File: src/rtl/fpu_pack.sv
// IEEE 754 binary32 field packer with a registered FCLASS stage.
// ieee_out is pure wiring; ieee_q/class_q capture on in_valid.
module fpu_pack (
    input  logic        clk,
    input  logic        rst_n,
    input  logic        sign,
    input  logic [7:0]  exponent,
    input  logic [22:0] mantissa,
    input  logic        in_valid,
    output logic [31:0] ieee_out,
    output logic [31:0] ieee_q,
    output logic [9:0]  class_q,
    output logic        out_valid
);

    logic       exp_max;
    logic       exp_zero;
    logic       man_zero;
    logic [9:0] cls;

    assign ieee_out = {sign, exponent, mantissa};
    assign exp_max  = (exponent == 8'hFF);
    assign exp_zero = (exponent == 8'h00);
    assign man_zero = (mantissa == 23'h0);

    // Arms are mutually exclusive, so exactly one class bit is set.
    always_comb begin
        cls = '0;
        unique case (1'b1)
            exp_max && mantissa[22]:
                cls[9] = 1'b1;
            exp_max && !man_zero && !mantissa[22]:
                cls[8] = 1'b1;
            exp_max && man_zero:
                cls[sign ? 4'd0 : 4'd7] = 1'b1;
            exp_zero && man_zero:
                cls[sign ? 4'd3 : 4'd4] = 1'b1;
            exp_zero && !man_zero:
                cls[sign ? 4'd2 : 4'd5] = 1'b1;
            default:
                cls[sign ? 4'd1 : 4'd6] = 1'b1;
        endcase
    end

    always_ff @(posedge clk or negedge rst_n) begin
        if (!rst_n) begin
            ieee_q    <= 32'h0;
            class_q   <= 10'h0;
            out_valid <= 1'b0;
        end else begin
            out_valid <= in_valid;
            if (in_valid) begin
                ieee_q  <= ieee_out;
                class_q <= cls;
            end
        end
    end

endmodule

File: config.mk
export PLATFORM = asap7
export DESIGN_NAME = fpu_pack
export DESIGN_NICKNAME = d
export VERILOG_FILES = /design/src/rtl/fpu_pack.sv
export SDC_FILE = /design/constraint.sdc
export NUM_CORES = 1
export LEC_CHECK = 0
export BUFFER_PORTS_ARGS = -buffer_cell BUFx2_ASAP7_75t_R
export CORE_UTILIZATION = 45
export CORNER = BC
export DETAILED_ROUTE_END_ITERATION = 10
export PLACE_DENSITY = 0.76
export SLEW_MARGIN = 5
export SYNTH_ARGS = -nofsm -noshare
export SYNTH_HDL_FRONTEND = slang
export SYNTH_SLANG_ARGS = --single-unit
File: constraint.sdc
# times in ps, capacitances in fF
create_clock -name clk -period 165 [get_ports clk]
set_input_delay 41.25 -clock clk [delete_from_list [all_inputs] [get_ports clk]]
set_output_delay 41.25 -clock clk [all_outputs]
set_load 10 [all_outputs]
==> flow_summary_export.csv, run 1 <==
group,metric,value,unit
clock_network,cts.sink_count,43,
critical_path,reg2reg_depth,2,
clock_network,cts_tree,"done",
critical_path,cp_max_fo,2,
timing,finalSetupViolCount,0,
detailed_routing,remaining_drc_errors,0,
clock_network,cts_buffers,5,
grt,globalRouteTotalUtil,8.03,%
detailed_routing,viasPerCell,5.58,
logic_synthesis,ys_ff_latch,43,
detailed_routing,ant_nets,0,
clock_network,htreeDepth,2,
die,die_h,10.2,microns
critical_path,critPathArrivalTime,118,ps
place,port_buffers,109,
die,die_area,103,sq um
detailed_routing,m4_length,102,microns
critical_path,cp_top_family,"flip-flops",
timing,fin_setup_tns,0,ps
die,rows,29,
job,max_cap_viol_count,0,
detailed_routing,dr_wl_m3,277,microns
layout,area_growth,36.9,%
timing,drv_slew,0,
timing,hold_viol,0,
critical_path,worstPathRequired,124,ps
critical_path,r2r_setup_slack,80,ps
critical_path,reg2reg_to,"ieee_q[3]",
grt,grt_max_degree,44,
layout,fin_util,64.6,%
logic_synthesis,synth_compound_area_share,13.7,%
critical_path,cp.depth,2,
layout,instances_no_fill,407,
die,core_area,63.4,sq um
pwr,switching_power,0.000371,W
timing,period_needed,159,ps
critical_path,r2r-start,"ieee_q[3]",
timing,slew-limit-headroom,79.0,%
timing,worst_slew_pin_slew,67.2,ps
detailed_routing,via_count,2271,
timing,fmax,6.30,GHz
die,start_util,47.2,%
detailed_routing,drt_pre_antenna_iters,3,
detailed_routing,routedLengthm2,224,microns
clock_network,clkSlewWorstSetupHoldPaths,26,ps
pwr,finalPower,0.000904,W
clock_network,holdBufCountCts,0,
pwr,pwr-share-clk,24.7,%
timing,fin_skew,0,ps
logic_synthesis,ys.warnings.count,1,
pwr,p_int,0.000533,W
critical_path,start_kind,"flip-flop",
logic_synthesis,yosys.area_share.xor_xnor,0,%
timing,finalCritPeriodShare,96.3,%
die,die_x,10.2,microns
place,place_inst,399,
logic_synthesis,seq_area_frac_synth,54.5,%
pwr,p_leak,19.2,nW
clock_network,root_buffer,"BUFx2",
detailed_routing,drtIter0Drc,68,
clock_network,cts_buffer_depth,2,
logic_synthesis,async_flop_share,100,%
pwr,swShare,41.1,%
logic_synthesis,synth-simple-area-share,15.5,%
grt,grt_pass1_vias,2320,
critical_path,crit_type,"reg -> out",
pwr,ir_drop,4.63,mV
critical_path,slowest_stage,"DFFASRHQNx1",
logic_synthesis,syn_avg_cell_area,0.136,sq um
logic_synthesis,syn_inst,220,
place,place.gp.congestion,0.551,
critical_path,crit_buf_inv,2,
timing,setup_ws,6.17,ps
grt,grt_pass1_wl,1030,microns
hold_path,hold_path.class,"in -> async",
layout,layout.nets,383,
critical_path,slowest_delay,48,ps
die,ios,110,
detailed_routing,wire_per_inst,1.58,microns
clock_network,clk_latency,38,ps
pwr,p_seq_share,36.3,%
critical_path,cp-end-kind,"primary output",
logic_synthesis,synth_comb_area_leader,"buffers and inverters",
timing,rsz0062_at_grt,"no",
grt,grt_overflow,0,
place,hpwl,511,microns
layout,final_layout_size_suffix_gt1_share,46.1,%
pwr,power_frac_comb,39.0,%
layout,n_antenna_cell,0,
place,pre_cts_ws,-9.55,ps
logic_synthesis,synth_fa_ha_area_share,0,%
logic_synthesis,synth_cell_types,19,
status,status,"finished clean",
logic_synthesis,syn-cell-area,29.9,sq um
pwr,p_per_area,22100,nW/um^2
critical_path,path_cells,"INVx1 -> BUFx3",
logic_synthesis,synthFlopType,"DFFASRHQNx1",
detailed_routing,drt_wl_total,643,microns
worst max-delay path by stage:
stage,startpoint,to
5_1_grt,ieee_q[3],ieee_q[3]
4_1_cts,ieee_q[3],ieee_q[3]
3_3_place_gp,mantissa[2],class_q[8]
3_5_place_dp,mantissa[21],class_q[8]
2_1_floorplan,mantissa[21],class_q[8]
6_report,ieee_q[3],ieee_q[3]
state kept, by name, summed over array words and instances (netlist names):
name and cells:
ieee_q 32, class_q 10, out_valid 1
synthesized netlist by cell type, types with 2 or more instances:
library cell   n  area share, %
AND3x1         2           0.59
DFFASRHQNx1   43             55
NOR2x1         3           0.88
AND2x2        32            9.4
OR4x1          6            2.0
INVx1         45            6.6
AO22x1         5            2.2
AO32x1         3            1.2
AO21x1        31            9.1
BUFx2         39            9.5
OR5x1          2           0.78
AO22x2         2           0.98
power groups by stage:
| stage | clock, W | sequential (W) | combinational, W |
|---|---|---|---|
| global placement | 0 | 0.000337 | 0.000339 |
| finish | 0.000223 | 0.000329 | 0.000352 |
| CTS | 0.000226 | 0.000329 | 0.000341 |
| global route | 0.000237 | 0.000330 | 0.000364 |
| floorplan | 0 | 0.000337 | 0.000257 |
| detailed placement | 0 | 0.000338 | 0.000340 |
cell families after synthesis:
| family | Yosys count |
|---|---|
| simple gates | 50 |
| compound gates | 42 |
| buf+inv | 84 |
| other cells | 1 |
| flops | 43 |
metrics by stage:
stage / hold WS [ps] / instance area (sq um)
after global placement: 46.5 / 39.5
after detailed placement: 46.7 / 39.5
final: 9.02 / 40.9
after global routing: 9.61 / 40.9
after CTS: 12.5 / 40.3
after floorplan: 24.3 / 31.7
layer usage:
layer	share of wire, %	GRT usage (%)
M7	0	0
M6	0	0
M5	5.9	3.17
M4	16	5.11
M3	43	14.8
M2	35	16.7
cells in the final DEF, fill, tap and decap left out, drive strengths merged, types with 2 or more instances in the layout:
cell	count
AND2	32
AND3	2
AO21	31
AO22	7
AO32	3
BUF	126
DFFASRHQN	43
INV	45
NOR2	3
OR4	6
OR5	2
TIEHI	43
repair_timing:
item,4_1_cts,5_1_grt
setup buffers,0,0
endpoints found under the setup margin,0,41
resized for setup,0,43
cell type report:
class | instances | area, sq um
tie cells | 43 | 1.88
repair buffers | 118 | 9.56
inverters | 45 | 1.97
fillers | 374 | 22.5
clock buffers | 8 | 0.787
flip-flops and latches | 43 | 16.3
multi-input cells | 92 | 8.75
well taps | 58 | 1.69
worst register-to-register path, delay by kind of cell (launching register included):
family	cells	stage delay, ps
AOI/OAI and AO/OA	1	17
DFF	1	48
and+or+nand+nor	1	10
Power figures use the tool's default switching activity.
==> inputs of run 2 (changes only) <==
- PLACE_DENSITY: 0.76 -> 0.77
==> run 2 against run 1 <==
  * Clock power is essentially flat
  * Largest power group unchanged
  * First-iteration DRC count shrank 56%
  * Sequential power is essentially flat
  * Flip-flop and latch count is the same
  * Critical path depth is the same
  * Highest routed layer unchanged
  * Utilization shrank 0.092 points
==> flow_summary_export.csv, run 2 (same netlist as run 1, synthesis figures left out) <==
group,metric,value,unit
timing,slew-limit-headroom,79.4,%
timing,finalSetupViolCount,0,
pwr,ir_drop,5.74,mV
detailed_routing,viasPerCell,5.70,
place,place.gp.congestion,0.551,
die,die_area,103,sq um
die,die_h,10.2,microns
detailed_routing,drt_pre_antenna_iters,3,
timing,fin_skew,0,ps
place,port_buffers,109,
layout,area_growth,36.7,%
grt,grt_overflow,0,
critical_path,r2r_setup_slack,80,ps
timing,hold_viol,0,
timing,fmax,6.25,GHz
layout,layout.nets,383,
die,die_x,10.2,microns
status,status,"finished clean",
grt,grt_max_degree,44,
layout,largest_register_ffs,32,
die,core_area,63.4,sq um
layout,final_layout_size_suffix_gt1_share,46.1,%
grt,globalRouteTotalUtil,8.20,%
timing,holdWs,8.61,ps
grt,grt_pass1_vias,2313,
layout,reg_top3,"ieee_q (32), class_q (10), out_valid (1)",
clock_network,holdBufCountCts,0,
layout,largest_register,"ieee_q",
critical_path,slowest_delay,48,ps
detailed_routing,wire_per_inst,1.64,microns
clock_network,postCtsSetupBuffers,0,
pwr,p_per_area,22100,nW/um^2
timing,drv_slew,0,
detailed_routing,drt_wl_total,668,microns
critical_path,crit_buf_inv,2,
clock_network,root_buffer,"BUFx2",
critical_path,worstPathRequired,124,ps
critical_path,cp_top_family,"flip-flops",
layout,nFillCells,386,
critical_path,slowest_stage,"DFFASRHQNx1",
critical_path,path_cells,"INVx1 -> BUFx3",
timing,finalCritPeriodShare,96.9,%
timing,worst_slew_pin_slew,66.1,ps
clock_network,cts_buffers,5,
timing,rsz0062_at_grt,"no",
layout,n_antenna_cell,0,
clock_network,htreeDepth,2,
timing,period_needed,160,ps
clock_network,cts_buffer_depth,2,
clock_network,cts_tree,"done",
critical_path,cp_max_fo,2,
pwr,p_leak,19.1,nW
die,rows,29,
clock_network,clk_latency,40,ps
critical_path,cp-end-kind,"primary output",
job,max_cap_viol_count,0,
clock_network,cts.sink_count,43,
grt,grt_pass1_wl,1060,microns
detailed_routing,ant_nets,0,
clock_network,clkSlewWorstSetupHoldPaths,29,ps
critical_path,critPathArrivalTime,119,ps
critical_path,crit_type,"reg -> out",
detailed_routing,remaining_drc_errors,0,
layout,mostFrequentLayoutCell,"BUFx2",
detailed_routing,via_count,2318,
layout,final_cell_mix,"BUFx2, INVx1, BUFx3, DFFASRHQNx1, TIEHIx1",
hold_path,hold_path.class,"in -> async",
pwr,finalPower,0.000902,W
die,ios,110,
die,start_util,47.2,%
place,hpwl,536,microns
detailed_routing,drtIter0Drc,30,
critical_path,start_kind,"flip-flop",
[run 2: final timing paths]
path                        startpoint         end  cells past startpoint
setup reg to reg             ieee_q[3]   ieee_q[3]                      2
max in group asynchronous        rst_n  class_q[8]                      2
hold reg to reg              ieee_q[3]   ieee_q[3]                      2
min in group clk           mantissa[3]   ieee_q[3]                      2
hold / removal                   rst_n   ieee_q[4]                      2
setup / recovery             ieee_q[3]   ieee_q[3]                      2
[run 2: routing by layer]
layer	track usage [%]	vias up	wire length, microns
M4	5.27	59	99
M6	0	0	0
M2	16.9	1220	230
M1	-	869	-
M7	0	-	0
M5	3.13	0	36
M3	15.3	170	300
[run 2: power breakdown]
group	leakage [nW]	internal, W	switching [W]
Clock	0.554	0.0000939	0.000128
Sequential	4.85	0.000320	0.00000879
Combinational	13.7	0.000109	0.000243
[run 2: final cells by class]
class	instances	area (sq um)	area share [%]
tie cells	43	1.88	4.60
repair buffers	118	9.54	23.3
flip-flops and latches	43	16.3	39.9
multi-input cells	92	8.75	21.4
clock inverters	1	0.0875	0.214
clock buffers	7	0.671	1.64
well taps	58	1.69	4.14
inverters	45	1.97	4.81
[run 2: worst reg2reg max path: cells and delay by family, from the launching register on]
| family | cells | stage delay [ps] |
|---|---|---|
| flip-flops | 1 | 48 |
| AO/OA/AOI/OAI | 1 | 17 |
| AND/OR/NAND/NOR | 1 | 10 |
[run 2: per-stage QoR]
stage | setup WS [ps] | instance area, sq um | setup TNS [ps] | std cells | utilization (%)
final | 5.06 | 40.9 | 0 | 407 | 64.5
after global routing | 0.0250 | 40.9 | 0 | 407 | 64.5
after CTS | 0.167 | 40.2 | 0 | 407 | 63.4
after detailed placement | -8.30 | 39.4 | -46.3 | 399 | 62.2
after global placement | -8.19 | 39.4 | -44.5 | 399 | 62.2
after floorplan | 10.3 | 31.7 | 0 | 262 | -
[run 2: what timing repair did]
| item | in CTS | in global routing |
|---|---|---|
| resized for setup | 1 | 43 |
| hold endpoints to repair | 0 | 0 |
| setup endpoints to repair | 1 | 40 |
